**src/rtl/fetch_sequencer_pkg.sv**
```systemverilog
// Shared definitions for the fetch sequencer: widths, FSM encodings, constants.
package fetch_pkg;

  localparam int unsigned XLEN = 32;

  localparam logic [XLEN-1:0] NOP              = 32'h0000_0013;
  localparam logic [XLEN-1:0] DEFAULT_RESET_PC = 32'h0000_0000;

  localparam logic [1:0] ST_IDLE = 2'd0;
  localparam logic [1:0] ST_RUN  = 2'd1;
  localparam logic [1:0] ST_HALT = 2'd2;

  typedef struct packed {
    logic [XLEN-1:0] pc;
    logic [XLEN-1:0] instr;
  } fetch_entry_t;

endpackage

```
**src/rtl/fetch_sequencer_if.sv**
```systemverilog
// Fetch-side bus: instruction memory lookup plus valid/ready delivery to decode.
interface fetch_sequencer_if;
  import fetch_pkg::*;

  logic [XLEN-1:0] imem_addr;
  logic [XLEN-1:0] imem_instr;
  logic            if_valid;
  logic            if_ready;
  logic [XLEN-1:0] if_pc;
  logic [XLEN-1:0] if_instr;

  modport master (
    output imem_addr, if_valid, if_pc, if_instr,
    input  imem_instr, if_ready
  );

  modport slave (
    input  imem_addr, if_valid, if_pc, if_instr,
    output imem_instr, if_ready
  );

endinterface

```
**src/rtl/fetch_sequencer_fifo.sv**
```systemverilog
// Small synchronous FIFO with single-cycle flush and occupancy count.
module fetch_fifo #(
  parameter int unsigned WIDTH = 64,
  parameter int unsigned DEPTH = 2
) (
  input  logic                           clk,
  input  logic                           rst_n,
  input  logic                           flush,
  input  logic                           push,
  input  logic                           pop,
  input  logic [WIDTH-1:0]               wr_data,
  output logic [WIDTH-1:0]               rd_data,
  output logic                           empty,
  output logic [$clog2(DEPTH+1)-1:0]     count
);

  localparam int unsigned AW = $clog2(DEPTH);
  localparam int unsigned CW = $clog2(DEPTH + 1);
  localparam logic [CW-1:0] DEPTH_C = CW'(DEPTH);

  logic [WIDTH-1:0] mem [DEPTH];
  logic [AW-1:0]    wr_ptr;
  logic [AW-1:0]    rd_ptr;
  logic             full;
  logic             wr_en;
  logic             rd_en;

  assign empty   = (count == '0);
  assign full    = (count == DEPTH_C);
  assign wr_en   = push & (~full | pop);
  assign rd_en   = pop & ~empty;
  assign rd_data = mem[rd_ptr];

  // Storage, pointers and occupancy; flush empties the buffer at the edge.
  always_ff @(posedge clk or negedge rst_n) begin
    if (!rst_n) begin
      wr_ptr <= '0;
      rd_ptr <= '0;
      count  <= '0;
      for (int unsigned i = 0; i < DEPTH; i++) begin
        mem[i] <= '0;
      end
    end else if (flush) begin
      wr_ptr <= '0;
      rd_ptr <= '0;
      count  <= '0;
    end else begin
      if (wr_en) begin
        mem[wr_ptr] <= wr_data;
        wr_ptr      <= wr_ptr + 1'b1;
      end
      if (rd_en) begin
        rd_ptr <= rd_ptr + 1'b1;
      end
      case ({wr_en, rd_en})
        2'b10:   count <= count + 1'b1;
        2'b01:   count <= count - 1'b1;
        default: count <= count;
      endcase
    end
  end

endmodule

```
**src/rtl/fetch_sequencer.sv**
```systemverilog
// Fetch sequencer: owns the PC, reads the combinational instruction memory,
// buffers {pc, instr} pairs and hands them to decode; handles redirect/halt.
module fetch_sequencer
  import fetch_pkg::*;
#(
  parameter logic [31:0] RESET_PC   = DEFAULT_RESET_PC,
  parameter int unsigned FIFO_DEPTH = 2
) (
  input  logic                              clk,
  input  logic                              rst_n,
  input  logic                              fetch_en,
  input  logic                              redirect_valid,
  input  logic [31:0]                       redirect_target,
  fetch_sequencer_if.master                 bus,
  output logic                              misalign_err,
  output logic [1:0]                        fetch_state,
  output logic [$clog2(FIFO_DEPTH+1)-1:0]   fifo_count
);

  localparam int unsigned CW = $clog2(FIFO_DEPTH + 1);
  localparam logic [CW-1:0] DEPTH_C = CW'(FIFO_DEPTH);

  logic [1:0]      state;
  logic [1:0]      state_nxt;
  logic [31:0]     pc;
  logic            push;
  logic            pop;
  logic            empty;
  fetch_entry_t    wr_entry;
  fetch_entry_t    head;

  assign wr_entry = '{pc: pc, instr: bus.imem_instr};

  // A redirect hides the stale head so nothing is popped in the flush cycle.
  assign bus.if_valid  = ~empty & ~redirect_valid;
  assign bus.if_pc     = empty ? '0 : head.pc;
  assign bus.if_instr  = empty ? '0 : head.instr;
  assign bus.imem_addr = pc;
  assign fetch_state   = state;

  assign pop  = bus.if_valid & bus.if_ready;
  assign push = (state == ST_RUN) & fetch_en & ~redirect_valid &
                ((fifo_count < DEPTH_C) | pop);

  fetch_fifo #(
    .WIDTH(2 * XLEN),
    .DEPTH(FIFO_DEPTH)
  ) u_fifo (
    .clk    (clk),
    .rst_n  (rst_n),
    .flush  (redirect_valid),
    .push   (push),
    .pop    (pop),
    .wr_data(wr_entry),
    .rd_data(head),
    .empty  (empty),
    .count  (fifo_count)
  );

  // Run/halt control; the unused encoding falls back to IDLE.
  always_comb begin
    state_nxt = state;
    case (state)
      ST_IDLE: if (fetch_en)  state_nxt = ST_RUN;
      ST_RUN:  if (!fetch_en) state_nxt = ST_HALT;
      ST_HALT: if (fetch_en)  state_nxt = ST_RUN;
      default: state_nxt = ST_IDLE;
    endcase
  end

  // FSM state register.
  always_ff @(posedge clk or negedge rst_n) begin
    if (!rst_n) begin
      state <= ST_IDLE;
    end else begin
      state <= state_nxt;
    end
  end

  // PC update (redirect wins over sequential advance) and misalignment pulse.
  always_ff @(posedge clk or negedge rst_n) begin
    if (!rst_n) begin
      pc           <= RESET_PC;
      misalign_err <= 1'b0;
    end else begin
      misalign_err <= redirect_valid & (|redirect_target[1:0]);
      if (redirect_valid) begin
        pc <= {redirect_target[31:2], 2'b00};
      end else if (push) begin
        pc <= pc + 32'd4;
      end
    end
  end

endmodule

```
**src/flat_wrapper.sv**
```systemverilog
// flat-port wrapper written by rule: the top's interface ports become plain ports
module fetch_sequencer_flat import fetch_pkg::*;
#(
  parameter logic [31:0] RESET_PC   = DEFAULT_RESET_PC,
  parameter int unsigned FIFO_DEPTH = 2
)
  (clk, rst_n, fetch_en, redirect_valid, redirect_target, misalign_err, fetch_state, fifo_count, bus_imem_addr, bus_if_valid, bus_if_pc, bus_if_instr, bus_imem_instr, bus_if_ready);
  fetch_sequencer_if bus_i ();
  input  logic clk;
  input  logic rst_n;
  input  logic fetch_en;
  input  logic redirect_valid;
  input  logic [31:0] redirect_target;
  output logic misalign_err;
  output logic [1:0] fetch_state;
  output logic [$clog2(FIFO_DEPTH+1)-1:0] fifo_count;
  output wire logic [$bits(bus_i.imem_addr)-1:0] bus_imem_addr;
  output wire logic [$bits(bus_i.if_valid)-1:0] bus_if_valid;
  output wire logic [$bits(bus_i.if_pc)-1:0] bus_if_pc;
  output wire logic [$bits(bus_i.if_instr)-1:0] bus_if_instr;
  input wire logic [$bits(bus_i.imem_instr)-1:0] bus_imem_instr;
  input wire logic [$bits(bus_i.if_ready)-1:0] bus_if_ready;
  assign bus_imem_addr = bus_i.imem_addr;
  assign bus_if_valid = bus_i.if_valid;
  assign bus_if_pc = bus_i.if_pc;
  assign bus_if_instr = bus_i.if_instr;
  assign bus_i.imem_instr = bus_imem_instr;
  assign bus_i.if_ready = bus_if_ready;
  fetch_sequencer #(.RESET_PC(RESET_PC), .FIFO_DEPTH(FIFO_DEPTH)) u_core (.clk(clk), .rst_n(rst_n), .fetch_en(fetch_en), .redirect_valid(redirect_valid), .redirect_target(redirect_target), .bus(bus_i), .misalign_err(misalign_err), .fetch_state(fetch_state), .fifo_count(fifo_count));
endmodule
```
**config.mk**
```make
export PLATFORM = asap7
export DESIGN_NAME = fetch_sequencer_flat
export DESIGN_NICKNAME = d
export VERILOG_FILES = /design/src/rtl/fetch_sequencer_pkg.sv /design/src/rtl/fetch_sequencer_if.sv /design/src/rtl/fetch_sequencer_fifo.sv /design/src/rtl/fetch_sequencer.sv /design/src/flat_wrapper.sv
export SDC_FILE = /design/constraint.sdc
export NUM_CORES = 1
export LEC_CHECK = 0
export ABC_AREA = 0
export BUFFER_PORTS_ARGS = -buffer_cell BUFx2_ASAP7_75t_R
export CORE_MARGIN = 3
export CORE_UTILIZATION = 62
export CORNER = TC
export DETAILED_ROUTE_END_ITERATION = 10
export PLACE_DENSITY = 0.92
export SLEW_MARGIN = 5
export SYNTH_ARGS = -nofsm -noshare
export SYNTH_HDL_FRONTEND = slang
export SYNTH_SLANG_ARGS = --single-unit
```
**constraint.sdc**
```tcl
# times in ps, capacitances in fF
create_clock -name clk -period 570 [get_ports clk]
set_input_delay 85.5 -clock clk [delete_from_list [all_inputs] [get_ports clk]]
set_output_delay 85.5 -clock clk [all_outputs]
set_load 0.5 [all_outputs]
```
[Word-level counts from Yosys, hierarchy flattened]
Cells that the tools add are included.
Storage, ports and cells
  flip-flop bits (word level): 167
  input port bits: 69
  output and inout port bits: 102
  logic and storage cells: 69
Cells by class
  $add $sub $neg: 5
  magnitude comparators: 4
  equality and inequality tests: 7
  mux-type cells: 19
  bitwise logic cells: 15
  reduce and logical (&&, ||, !) cells: 11
Operator list (number)
  $mux 64: 4
  $bwmux 128: 1
  $mux 32: 4
  $demux 64 s1: 1
  $add 32x3->32 const B: 1
  $and 1x1->1: 8
  $pmux 2 s2: 2
  $eq 2x2->1 const B: 3
  $mux 2: 3
  $reduce_bool 2->1: 3
  $eq 2x1->1 const B: 2
  $ge 2x2->1 const B: 2
  $logic_not 2->1: 2
  $mux 1: 4
  $not 1->2: 2
  $reduce_and 2->1: 2
  $reduce_or 2->1: 2
  $not 1->1: 3
  $reduce_bool 3->1: 1
  $add 1x1->1 const B: 2
  $add 2x1->2 const B: 1
  $lt 2x1->1 const B: 1
  $lt 2x2->1 const B: 1
  $ne 2x1->1 const B: 1
  other kinds (4): 5

[Depth between registers and ports, before layout]
Gate-level depths: netlist of the first run.
  word-level depth: 10
  gate-level depth with buffers: 8
  depth with buffers taken out: 5

[Cells and area by module]
Synthesis of the first run repeated with hierarchy kept, for this count alone.
Second synthesis, totals
  cells, all modules: 1045
  area, all modules: 138.714 um^2
By module, submodules not included
  fetch_fifo: times used 1, cells an instance 733, area each 100.121 um^2, sequential area each 50.039 um^2
  fetch_sequencer: times used 1, cells an instance 312, area each 38.593 um^2, sequential area each 12.510 um^2

[Worst setup path after synthesis of the first run]
OpenSTA, ideal clock, no wires.
  path type: input to register
  start point: input port bus_if_ready
  end point: register u_core.pc[23] (netlist: u_core.bus.imem_addr[23])
  library setup time: 26.8 ps
  arrival time: 267.4 ps
  required time: 543.2 ps
  path slack: 275.8 ps
  stages: 6
  buffers on the path: 1
  cell sequence: NOR2x1 > OR3x2 > BUFx3 > OR5x1 > AO221x1 > OAI21x1
Between the ends
  cells in the longest elaborated chain, start to end: 4
RTL lines
  start: declaration: RTL line flat_wrapper.sv:22  | input wire logic [$bits(bus_i.if_ready)-1:0] bus_if_ready;
  $and 1x1->1: RTL line fetch_sequencer.sv:41  | assign pop = bus.if_valid & bus.if_ready;
  $or 1x1->1: RTL line fetch_sequencer.sv:43  | ((fifo_count < DEPTH_C) | pop);
  $and 1x1->1: RTL line fetch_sequencer.sv:42  | assign push = (state == ST_RUN) & fetch_en & ~redirect_valid &
  $reduce_bool 2->1 (no line)
  end signal: assignment: RTL line fetch_sequencer.sv:88  | pc <= {redirect_target[31:2], 2'b00};
  end signal: assignment: RTL line fetch_sequencer.sv:90  | pc <= pc + 32'd4;
  end: declaration: RTL line fetch_sequencer.sv:25  | logic [31:0] pc;
No other way between the ends.
A chain may end at the register's enable or synchronous reset.

[Worst setup path in the final report of the first run]
  start point: register u_core.u_fifo.rd_ptr
  end point: output port bus_if_pc[9]
Between the ends
  cells in the longest elaborated chain, start to end: 5
RTL lines
  start: declaration: RTL line fetch_sequencer_fifo.sv:23  | logic [AW-1:0] rd_ptr;
  start signal: assignment: RTL line fetch_sequencer_fifo.sv:53  | rd_ptr <= rd_ptr + 1'b1;
  $not 1->2 (not written as such): RTL line fetch_sequencer_fifo.sv:32  | assign rd_data = mem[rd_ptr];
  $mux 64 (not written as such) (3 in series): RTL line fetch_sequencer_fifo.sv:32
  $mux 32: RTL line fetch_sequencer.sv:36  | assign bus.if_pc = empty ? '0 : head.pc;
  end: declaration: RTL line flat_wrapper.sv:19  | output wire logic [$bits(bus_i.if_pc)-1:0] bus_if_pc;
No other way between the ends. The select of a mux whose other input is x is not followed.

==> key figures, run 1 <==
Run status
  • Outcome: completed

Yosys
  • Top cells by area, synth: DFFASRHQNx1 49%, NAND2x1 9.3%, OA211x2 6.3%, OA21x2 6.1%, AO21x1 5.8%
  • Count leader, synth: DFFASRHQNx1
  • Area leader, netlist: DFFASRHQNx1
  • Sequential share of the synthesized area: 49.29%
  • Synth unique cells: 38
  • Synth Cell Area: 123.8 um^2
  • Syn avg cell area: approximately 0.14 um^2
  • Post-Syn Instances: 869
  • Synth cell count leaders: 161 x DFFASRHQNx1, 131 x NAND2x1, 102 x INVx1, 82 x AO21x1, 74 x OA21x2
  • Async set-reset flop share out of synthesis: 100.0%
  • Synth warn: 1
  • Yosys top cell area share: between 40% and 50%
  • Primary FF master, synth: DFFASRHQNx1
  • Register bit total from synthesis: 161

Worst hold path
  • Min-delay worst type: in -> reg
  • Beginning of the worst hold path: fetch_en
  • Min-Delay Endpoint: u_core.fetch_state[1]$_DFFE_PN0P_
  • Worst Hold Depth: 2

Global route
  • GR Overflow Total: 0
  • GRT Overall Usage: between 8 and 9%
  • First-pass GRT wire length: 4.395 mm
  • Number of global-route vias before repair: 8053
  • Largest net degree at the start of global routing: 89

Setup path
  • R2r startpoint: u_core.u_fifo.count[1]$_DFFE_PN0P_
  • Reg2reg path depth: 6
  • R2r setup slk: 170 ps
  • RR Endpoint: u_core.u_fifo.mem[16]$_DFFE_PN0P_
  • Crit end category: output port
  • Crit-path max FO: around 90
  • CP arrival: 343 ps
  • Crit path kind: reg -> out
  • Req. time, crit path: about 480 ps
  • Crit path launch type: flop

Timing
  • Final period util: approximately three quarters
  • RSZ-0062 raised after global routing: no
  • Worst slew margin: between 15 and 20%
  • Max frequency: 2.334 GHz
  • Final setup violation count: 0
  • Setup tns final: 0 ps
  • Slew @ Worst Pin: 261.2 ps
  • Tmin final: 428.4 ps
  • Layout Skew: 5.425 ps
  • Count of final hold-check violations: 0
  • Max-slew violation count: 0

Finish
  • # diodes: 0
  • Filler cells: 952
  • Final #Nets: 1232
  • Synthesis-to-finish area growth: 19.22%
  • Share of layout cells above drive strength 1: 35.83%

Routing
  • M4 wire length: 467 um
  • # DRC: 0
  • First-pass DRT Iterations: 4
  • Initial DRC count: 230
  • Final WL: 2.916 mm
  • M2 WL: 894 um
  • Final ANT Viol Nets: 0
  • Total number of vias: 8990
  • Post-detailed-route via-to-cell ratio: 7.040
  • DR top layer: M7
  • WL/cell: 2.283 um
  • M3 WL post-DR: 1.331 mm

Placed design
  • Placer Congestion: 0.5917
  • Port bufs: 166
  • Post-DP HPWL: 2.133 mm

Floorplan
  • Die area: ~410 um^2
  • Core Rows: 51
  • # IOs: 171
  • Initial core utilization: 63.80%
  • Die Y: 20.13 um
  • Area of the core: 194.1 um^2
  • Die Width: 20.13 um

Clocking
  • Post-cts sizing count: 0
  • H-tree lvl count: 4
  • Post-CTS setup buffer count: 0
  • Worst-Skew Late Latency: about 85 ps
  • Max clock buf depth: 2
  • CTS Hold Bufs: 0
  • Clock Tree Root: BUFx4
  • Clk sink count: 161
  • Cts bufs inserted: 17
  • Register clock-pin slew on the reported worst setup and hold paths: 16 ps
  • TritonCTS clock tree: built

Pwr
  • Pwr Density: 7315 nW/um^2
  • Leak Pwr: 103.3 nW
  • Worst VDD drop: 2.744 mV
  • Total power: 0.001080 W

Run
  • Max cap viols: 0
## worst max path at each step
stage	end	depth (start not counted)	slack, ps	start
final	bus_if_pc[9]	4	142	u_core.u_fifo.rd_ptr$_DFFE_PN0P_
after global routing	bus_if_pc[9]	4	142	u_core.u_fifo.rd_ptr$_DFFE_PN0P_
after CTS	bus_if_pc[9]	4	177	u_core.u_fifo.rd_ptr$_DFFE_PN0P_
after detailed placement	u_core.u_fifo.mem[81]$_DFFE_PN0P_	7	147	redirect_valid
after global placement	u_core.u_fifo.mem[79]$_DFFE_PN0P_	7	152	redirect_valid
after floorplan	u_core.bus.imem_addr[23]$_DFFE_PN0P_	6	276	bus_if_ready
## where the power goes
group / internal (W) / switching (W) / total (W)
clock: 0.000160 / 0.000132 / 0.000293
combinational: 0.000159 / 0.000130 / 0.000289
sequential: 0.000431 / 0.0000672 / 0.000499
total: 0.000750 / 0.000330 / 0.00108
## layout make-up
type | instances | area (um^2) | share of cell area (%)
clock buffer | 22 | 4.228 | 2.864
clock inverter | 9 | 1.254 | 0.8494
inverter | 103 | 4.520 | 3.062
multi-input combinational | 538 | 53.19 | 36.03
sequential | 161 | 61.03 | 41.34
tap | 102 | 2.974 | 2.015
tie | 165 | 7.217 | 4.889
timing repair buffer | 177 | 13.21 | 8.948
## sequential cells by signal, indices dropped and copies added (netlist names)
register	flops
u_core.bus.imem_addr	30
u_core.u_fifo.mem	124
u_core.u_fifo.wr_ptr	1
u_core.u_fifo.count	2
u_core.misalign_err	1
u_core.u_fifo.rd_ptr	1
u_core.fetch_state	2
## placed cells by master, fill, tap and decap left out, types with 37 or more instances in the layout
master | Yosys | final
AND2x2 | 47 | 47
AO21x1 | 82 | 82
BUFx2 | 51 | 166
DFFASRHQNx1 | 161 | 161
INVx1 | 102 | 102
NAND2x1 | 131 | 131
NOR2x1 | 37 | 37
OA211x2 | 67 | 67
OA21x2 | 74 | 74
TIEHIx1 | 1 | 161
## metrics by stage
step                instances  setup WS [ps]  util, %  area [um^2]  hold WS (ps)
floorplan                1032          275.8        -        131.0         64.34
global placement         1246          152.4    73.24        142.1         69.11
detailed placement       1246          147.5    73.24        142.1         69.35
CTS                      1277          176.6    76.06        147.6         12.94
global route             1277          142.1    76.06        147.6         10.80
finish                   1277          141.6    76.06        147.6         15.22
## metal layers
| metal | up-vias | GRT usage, % |
|---|---|---|
| M7 | - | 0 |
| M6 | 4 | 0 |
| M5 | 12 | 3.971 |
| M4 | 130 | 4.937 |
| M3 | 724 | 15.88 |
| M2 | 4836 | 17.02 |
| M1 | 3284 | - |
## cell families (layout without fill, tap and decap cells)
logic type                Yosys count  count (layout)  synth area share, %
other                               2             165              0.07065
xor gates and xnor gates           12              12                1.601
AOI/OAI and AO/OA                 247             247                20.93
DFF                               161             161                49.29
buffers and inverters             168             311                7.689
and+or+nand+nor                   279             279                20.42
## worst max-delay path, stage by stage, from the launching register on
cell and delay (ps):
DFFASRHQNx1 65, BUFx6f 45, NAND2x1 44, OA211x2 32
BUFx2 22
Note: power is estimated with default switching activity, not from simulation.
==> inputs of run 2 (changes only) <==
--- a/config.mk
+++ b/config.mk
@@ -8,10 +8,10 @@
 export ABC_AREA = 0
 export BUFFER_PORTS_ARGS = -buffer_cell BUFx2_ASAP7_75t_R
 export CORE_MARGIN = 3
-export CORE_UTILIZATION = 62
+export CORE_UTILIZATION = 52
 export CORNER = TC
 export DETAILED_ROUTE_END_ITERATION = 10
-export PLACE_DENSITY = 0.92
+export PLACE_DENSITY = 0.83
 export SLEW_MARGIN = 5
 export SYNTH_ARGS = -nofsm -noshare
 export SYNTH_HDL_FRONTEND = slang
==> constraint.sdc (replaced) <==
# times in ps, capacitances in fF
create_clock -name clk -period 380 [get_ports clk]
set_input_delay 57 -clock clk [delete_from_list [all_inputs] [get_ports clk]]
set_output_delay 57 -clock clk [all_outputs]
set_load 0.5 [all_outputs]
==> key figures, run 2 (synthesized netlist as in run 1, its figures left out) <==
Run status
  • Outcome: completed

Floorplan
  • Initial core utilization: 53.21% (-11 points)
  • Area of the core: 232.7 um^2 (+20%)
  • Die Y: 21.43 um (+6.5%)
  • Die area: 459.3 um^2 (+13%)
  • Core Rows: 56 (+9.8%)
  • Die Width: 21.43 um (+6.5%)
  • # IOs: 171 (unchanged)

Routing
  • Final ANT Viol Nets: 0 (unchanged)
  • M2 WL: 969 um (+8.4%)
  • M4 wire length: 442 um (-5.4%)
  • First-pass DRT Iterations: 4 (unchanged)
  • Total number of vias: 9085 (+1.1%)
  • # DRC: 0 (unchanged)
  • Post-detailed-route via-to-cell ratio: 6.710 (-4.7%)
  • Initial DRC count: 210 (-8.7%)
  • WL/cell: 2.236 um (-2.1%)
  • Final WL: 3.028 mm (+3.8%)
  • M3 WL post-DR: 1.455 mm (+9.3%)

Finish
  • Share of layout cells above drive strength 1: 39.29% (+3.5 points)
  • Most flop-heavy register: u_core.u_fifo.mem
  • Commonest non-fill, non-tap cell in the layout: BUFx2
  • Area of the multi-input gates: 53.19 um^2 (unchanged)
  • Commonest cells after routing, fill and taps aside: 224 x BUFx2, 161 x DFFASRHQNx1, 161 x TIEHIx1, 131 x NAND2x1, 102 x INVx1
  • # diodes: 0 (unchanged)
  • Storage element area: 61.03 um^2 (unchanged)
  • Final #Nets: 1298 (+5.4%)
  • Filler cells: 1195 (+26%)
  • Largest register FFs: 124 (unchanged)
  • Synthesis-to-finish area growth: 24.04%

Timing
  • Setup tns final: 0 ps (unchanged)
  • RSZ-0062 raised after global routing: no
  • Final period util: a little over nine tenths
  • Count of final hold-check violations: 0 (unchanged)
  • Max-slew violation count: 0 (unchanged)
  • Final setup margin: 13.31 ps (-128.3 ps)
  • Worst slew margin: 44.23% (+26 points)
  • Tmin final: 366.7 ps
  • Final setup violation count: 0 (unchanged)
  • Layout Skew: 8.255 ps (+2.830 ps)
  • Max frequency: 2.727 GHz
  • Slew @ Worst Pin: 178.4 ps (-82.77 ps)

Setup path
  • Crit path kind: reg -> out
  • Crit end category: output port
  • RR Endpoint: u_core.u_fifo.mem[69]$_DFFE_PN0P_
  • CP bufs+invs: 2 (unchanged)
  • Crit-path max FO: 72 (-18%)
  • R2r startpoint: u_core.fetch_state[1]$_DFFE_PN0P_
  • Crit-path cells: BUFx6f, NAND2x1, OA211x2, BUFx2
  • R2r setup slk: 35 ps (-136 ps)
  • CP arrival: 310 ps (-33 ps)
  • Critical path's top delay family: buffers and inverters
  • Critical path's largest stage delay: 67 ps (+2 ps)
  • CP max-delay cell: DFFASRHQNx1
  • Reg2reg path depth: 7 (+1)
  • Crit path launch type: flop
  • Req. time, crit path: 323 ps (-161 ps)

Pwr
  • Total power: 0.001629 W (+51%)
  • Leak Pwr: 109.1 nW (+5.7%)
  • Pwr Density: 10600 nW/um^2 (+45%)
  • Worst VDD drop: 3.934 mV (+43%)

Clocking
  • TritonCTS clock tree: built
  • H-tree lvl count: 4 (unchanged)
  • Post-CTS setup buffer count: 0 (unchanged)
  • Clock Tree Root: BUFx4
  • Register clock-pin slew on the reported worst setup and hold paths: 20 ps (+4 ps)
  • Cts bufs inserted: 17 (unchanged)
  • Clk sink count: 161 (unchanged)
  • Max clock buf depth: 2 (unchanged)
  • Worst-Skew Late Latency: 87 ps (+2 ps)

Global route
  • GR Overflow Total: 0 (unchanged)
  • Number of global-route vias before repair: 8217 (+2.0%)
  • GRT Overall Usage: 7.834% (-0.63 points)
  • M3 Use GR: 15.41% (-0.46 points)
  • Most used routing layer: M2
  • Largest net degree at the start of global routing: 73 (-18%)
  • GR Layer Usage M2: 16.48% (-0.55 points)
  • First-pass GRT wire length: 4.579 mm (+4.2%)
  • M4 usage: 3.799% (-1.1 points)

Placed design
  • Place WS: 54.96 ps (-92.52 ps)
  • Port bufs: 166 (unchanged)
  • Post-DP HPWL: 2.218 mm (+4.0%)
  • Placer Congestion: 0.5422 (-8.4%)

Run
  • Max cap viols: 0 (unchanged)

Worst hold path
  • Min-Delay Endpoint: u_core.bus.imem_addr[13]$_DFFE_PN0P_
  • Worst Hold Depth: 3 (+1)
  • Beginning of the worst hold path: redirect_target[13]
  • Min-delay worst type: in -> reg
## run 2: worst min-delay path: stages
cell and delay (ps):
BUFx2 14, AND2x2 17, AO21x1 17
## run 2: through the flow
| stage | cell area [um^2] | utilization (%) | hold slack [ps] | std cells |
|---|---|---|---|---|
| 2_1_floorplan | 131.0 | - | 35.84 | 1032 |
| 3_3_place_gp | 143.4 | 61.62 | 69.08 | 1263 |
| 3_5_place_dp | 143.4 | 61.62 | 69.29 | 1263 |
| 4_1_cts | 153.4 | 65.93 | 1.842 | 1352 |
| 5_1_grt | 153.6 | 66.01 | 0.5357 | 1354 |
| 6_report | 153.6 | 66.01 | 3.599 | 1354 |
## run 2: area by class of cell
class,count,share of cell area (%)
tap,112,2.126
sequential,161,39.73
tie,165,4.699
clock inverter,14,1.500
multi-input combinational,538,34.63
timing repair buffer,243,12.05
inverter,103,2.943
clock buffer,18,2.326
## run 2: routing by layer
layer	share of wire, %	up-vias
M5	5.3	4
M6	0	0
M4	15	117
M7	0	-
M3	48	649
M1	-	3417
M2	32	4898
## run 2: power breakdown
group	total (W)	leakage, nW	internal [W]	switching [W]
Clock	0.000437	7.17	0.000218	0.000219
Combinational	0.000448	74.2	0.000248	0.000200
Sequential	0.000744	27.7	0.000646	0.0000980
Total	0.00163	109	0.00111	0.000517
## run 2: repair_timing
action,in CTS,in global routing
endpoints found under the hold margin,71,2
setup endpoints to repair,0,47
gates resized for setup,0,2
hold buffers,57,2
## run 2: how the worst max path moves through the flow
stage | to | start | cells past startpoint | slack [ps]
after CTS | bus_if_pc[12] | u_core.u_fifo.count[1]$_DFFE_PN0P_ | 4 | 5
after floorplan | u_core.bus.imem_addr[23]$_DFFE_PN0P_ | u_core.bus.imem_addr[4]$_DFFE_PN0P_ | 5 | 89
after global placement | u_core.u_fifo.mem[75]$_DFFE_PN0P_ | bus_if_ready | 8 | 59
final | bus_if_instr[13] | u_core.u_fifo.rd_ptr$_DFFE_PN0P_ | 4 | 13
after detailed placement | u_core.u_fifo.mem[71]$_DFFE_PN0P_ | bus_if_ready | 8 | 55
after global routing | bus_if_pc[12] | u_core.u_fifo.count[1]$_DFFE_PN0P_ | 4 | 3
==> inputs of run 3 (changes only) <==
--- a/config.mk
+++ b/config.mk
@@ -7,9 +7,10 @@
 export LEC_CHECK = 0
 export ABC_AREA = 0
 export BUFFER_PORTS_ARGS = -buffer_cell BUFx2_ASAP7_75t_R
-export CORE_MARGIN = 3
+export CORE_MARGIN = 1
 export CORE_UTILIZATION = 52
 export CORNER = TC
+export CTS_CLUSTER_SIZE = 24
 export DETAILED_ROUTE_END_ITERATION = 10
 export PLACE_DENSITY = 0.83
 export SLEW_MARGIN = 5
==> key figures, run 3 (synthesized netlist as in run 1, its figures left out) <==
Setup path
  • CP arrival: 317 ps (+7 ps)
  • Crit path kind: reg -> out
  • R2r setup slk: 40 ps (+6 ps)
  • CP max-delay cell: DFFASRHQNx1
  • Critical path's largest stage delay: 70 ps (+3 ps)
  • Crit-path max FO: 68 (-5.6%)
  • R2r startpoint: u_core.u_fifo.count[1]$_DFFE_PN0P_
  • Crit end category: output port
  • Reg2reg path depth: 6 (-1)
  • RR Endpoint: u_core.u_fifo.mem[123]$_DFFE_PN0P_
  • Crit path launch type: flop
  • Crit-path cells: BUFx6f, NAND2x1, OA211x2, BUFx2
  • Req. time, crit path: 323 ps (about the same)

Placed design
  • Placed insts: 1265 (+0.16%)
  • Post-DP HPWL: 1.879 mm (-15%)
  • Placer Congestion: 0.5678 (+4.7%)
  • Port bufs: 166 (unchanged)

Clocking
  • Clock Tree Root: BUFx4
  • Register clock-pin slew on the reported worst setup and hold paths: 19 ps (about the same)
  • Clk sink count: 161 (unchanged)
  • TritonCTS clock tree: built
  • H-tree lvl count: 4 (unchanged)
  • Max clock buf depth: 2 (unchanged)
  • Cts bufs inserted: 17 (unchanged)
  • Post-CTS setup buffer count: 0 (unchanged)
  • Worst-Skew Late Latency: 87 ps (about the same)

Timing
  • Hold slack: 4.084 ps (+0.4854 ps)
  • Worst slew margin: 54.80% (+11 points)
  • Max-slew violation count: 0 (unchanged)
  • Final period util: 98.34% (+1.8 points)
  • Layout Skew: 6.853 ps (-1.403 ps)
  • Max frequency: 2.676 GHz (-1.9%)
  • Count of final hold-check violations: 0 (unchanged)
  • Final setup violation count: 0 (unchanged)
  • Tmin final: 373.7 ps (+6.995 ps)
  • Slew @ Worst Pin: 144.7 ps (-33.79 ps)
  • Setup tns final: 0 ps (unchanged)
  • RSZ-0062 raised after global routing: no

Finish
  • Filler cells: 1179 (-1.3%)
  • Final #Nets: 1302 (+0.31%)
  • Fin cells: 1358 (+0.30%)
  • Synthesis-to-finish area growth: 24.28%
  • Commonest non-fill, non-tap cell in the layout: BUFx2
  • Largest register FFs: 124 (unchanged)
  • Most flop-heavy register: u_core.u_fifo.mem
  • Commonest cells after routing, fill and taps aside: 227 x BUFx2, 161 x DFFASRHQNx1, 161 x TIEHIx1, 131 x NAND2x1, 102 x INVx1
  • # diodes: 0 (unchanged)
  • Share of layout cells above drive strength 1: 39.49% (+0.19 points)

Floorplan
  • Core Rows: 56 (unchanged)
  • Initial core utilization: 53.21% (unchanged)
  • Die Width: 17.43 um (-19%)
  • Die area: 303.8 um^2 (-34%)
  • # IOs: 171 (unchanged)
  • Area of the core: 232.7 um^2 (unchanged)
  • Die Y: 17.43 um (-19%)

Worst hold path
  • Min-delay worst type: in -> reg
  • Beginning of the worst hold path: redirect_target[3]
  • Worst Hold Depth: 3 (unchanged)
  • Min-Delay Endpoint: u_core.bus.imem_addr[3]$_DFFE_PN0P_

Pwr
  • Worst VDD drop: 3.608 mV (-8.3%)
  • Leak Pwr: 109.5 nW (+0.36%)
  • Pwr Density: 10560 nW/um^2 (-0.45%)

Routing
  • Final WL: 2.672 mm (-12%)
  • M4 wire length: 338 um (-24%)
  • M2 WL: 900 um (-7.1%)
  • Post-detailed-route via-to-cell ratio: 6.808 (+1.5%)
  • M3 WL post-DR: 1.319 mm (-9.3%)
  • WL/cell: 1.968 um (-12%)
  • Initial DRC count: 319 (+52%)
  • Total number of vias: 9245 (+1.8%)
  • First-pass DRT Iterations: 4 (unchanged)
  • # DRC: 0 (unchanged)
  • Final ANT Viol Nets: 0 (unchanged)

Global route
  • GRT Overall Usage: 10.90% (+3.1 points)
  • M3 Use GR: 21.93% (+6.5 points)
  • M4 usage: 3.348% (-0.45 points)
  • GR Layer Usage M2: 24.80% (+8.3 points)
  • GR Overflow Total: 0 (unchanged)
  • Number of global-route vias before repair: 8638 (+5.1%)
  • First-pass GRT wire length: 4.281 mm (-6.5%)
  • Largest net degree at the start of global routing: 69 (-5.5%)
  • Most used routing layer: M2

Run
  • Max cap viols: 0 (unchanged)

Run status
  • Outcome: completed
-- run 3: through the flow --
step	util [%]	total power, W	setup slack (ps)	cell area (um^2)
CTS	65.92	0.001624	8.069	153.4
finish	66.13	0.001624	6.319	153.9
floorplan	-	0.001096	88.84	131.0
detailed placement	61.70	0.001188	51.45	143.6
global placement	61.70	0.001177	55.71	143.6
global route	66.13	0.001676	1.445	153.9
-- run 3: cell type report --
| cell class | instances | area (um^2) | area share [%] |
|---|---|---|---|
| sequential | 161 | 61.03 | 39.66 |
| multi-input combinational | 538 | 53.19 | 34.56 |
| timing repair buffer | 247 | 18.85 | 12.25 |
| tie | 165 | 7.217 | 4.690 |
| inverter | 103 | 4.520 | 2.937 |
| clock buffer | 18 | 3.441 | 2.236 |
| tap | 112 | 3.266 | 2.122 |
| clock inverter | 14 | 2.377 | 1.544 |
-- run 3: routing by layer --
| metal | up-vias | part of all wire [%] |
|---|---|---|
| M3 | 683 | 49 |
| M2 | 5017 | 34 |
| M5 | 0 | 4.3 |
| M1 | 3423 | - |
| M4 | 122 | 13 |
| M6 | 0 | 0 |
| M7 | - | 0 |
-- run 3: worst max path at each step --
| stage | from | endpoint | slack, ps | cells after the start |
|---|---|---|---|---|
| 2_1_floorplan | u_core.bus.imem_addr[4]$_DFFE_PN0P_ | u_core.bus.imem_addr[23]$_DFFE_PN0P_ | 89 | 5 |
| 3_3_place_gp | bus_if_ready | u_core.u_fifo.mem[114]$_DFFE_PN0P_ | 56 | 7 |
| 3_5_place_dp | bus_if_ready | u_core.u_fifo.mem[119]$_DFFE_PN0P_ | 51 | 7 |
| 4_1_cts | u_core.u_fifo.count[1]$_DFFE_PN0P_ | bus_if_pc[12] | 8 | 4 |
| 5_1_grt | u_core.u_fifo.count[1]$_DFFE_PN0P_ | bus_if_pc[20] | 1 | 4 |
| 6_report | u_core.u_fifo.rd_ptr$_DFFE_PN0P_ | bus_if_pc[20] | 6 | 4 |
-- run 3: what timing repair did --
item / in CTS / in global routing
gates resized for setup: 0 / 2
hold buffers: 55 / 6
endpoints found under the setup margin: 0 / 46
endpoints found under the hold margin: 81 / 6
-- run 3: critical path: cells and delay by family, from the launching register on --
family / cells / cell delay [ps]
AOI/OAI and AO/OA: 1 / 31
buffers and inverters: 2 / 63
DFF: 1 / 70
and+or+nand+nor: 1 / 33
-- run 3: power breakdown --
part,leakage [nW],switching (W),internal [W],total [W]
sequential,27.7,0.0000962,0.000646,0.000742
clock,7.02,0.000221,0.000211,0.000432
combinational,74.7,0.000201,0.000248,0.000450
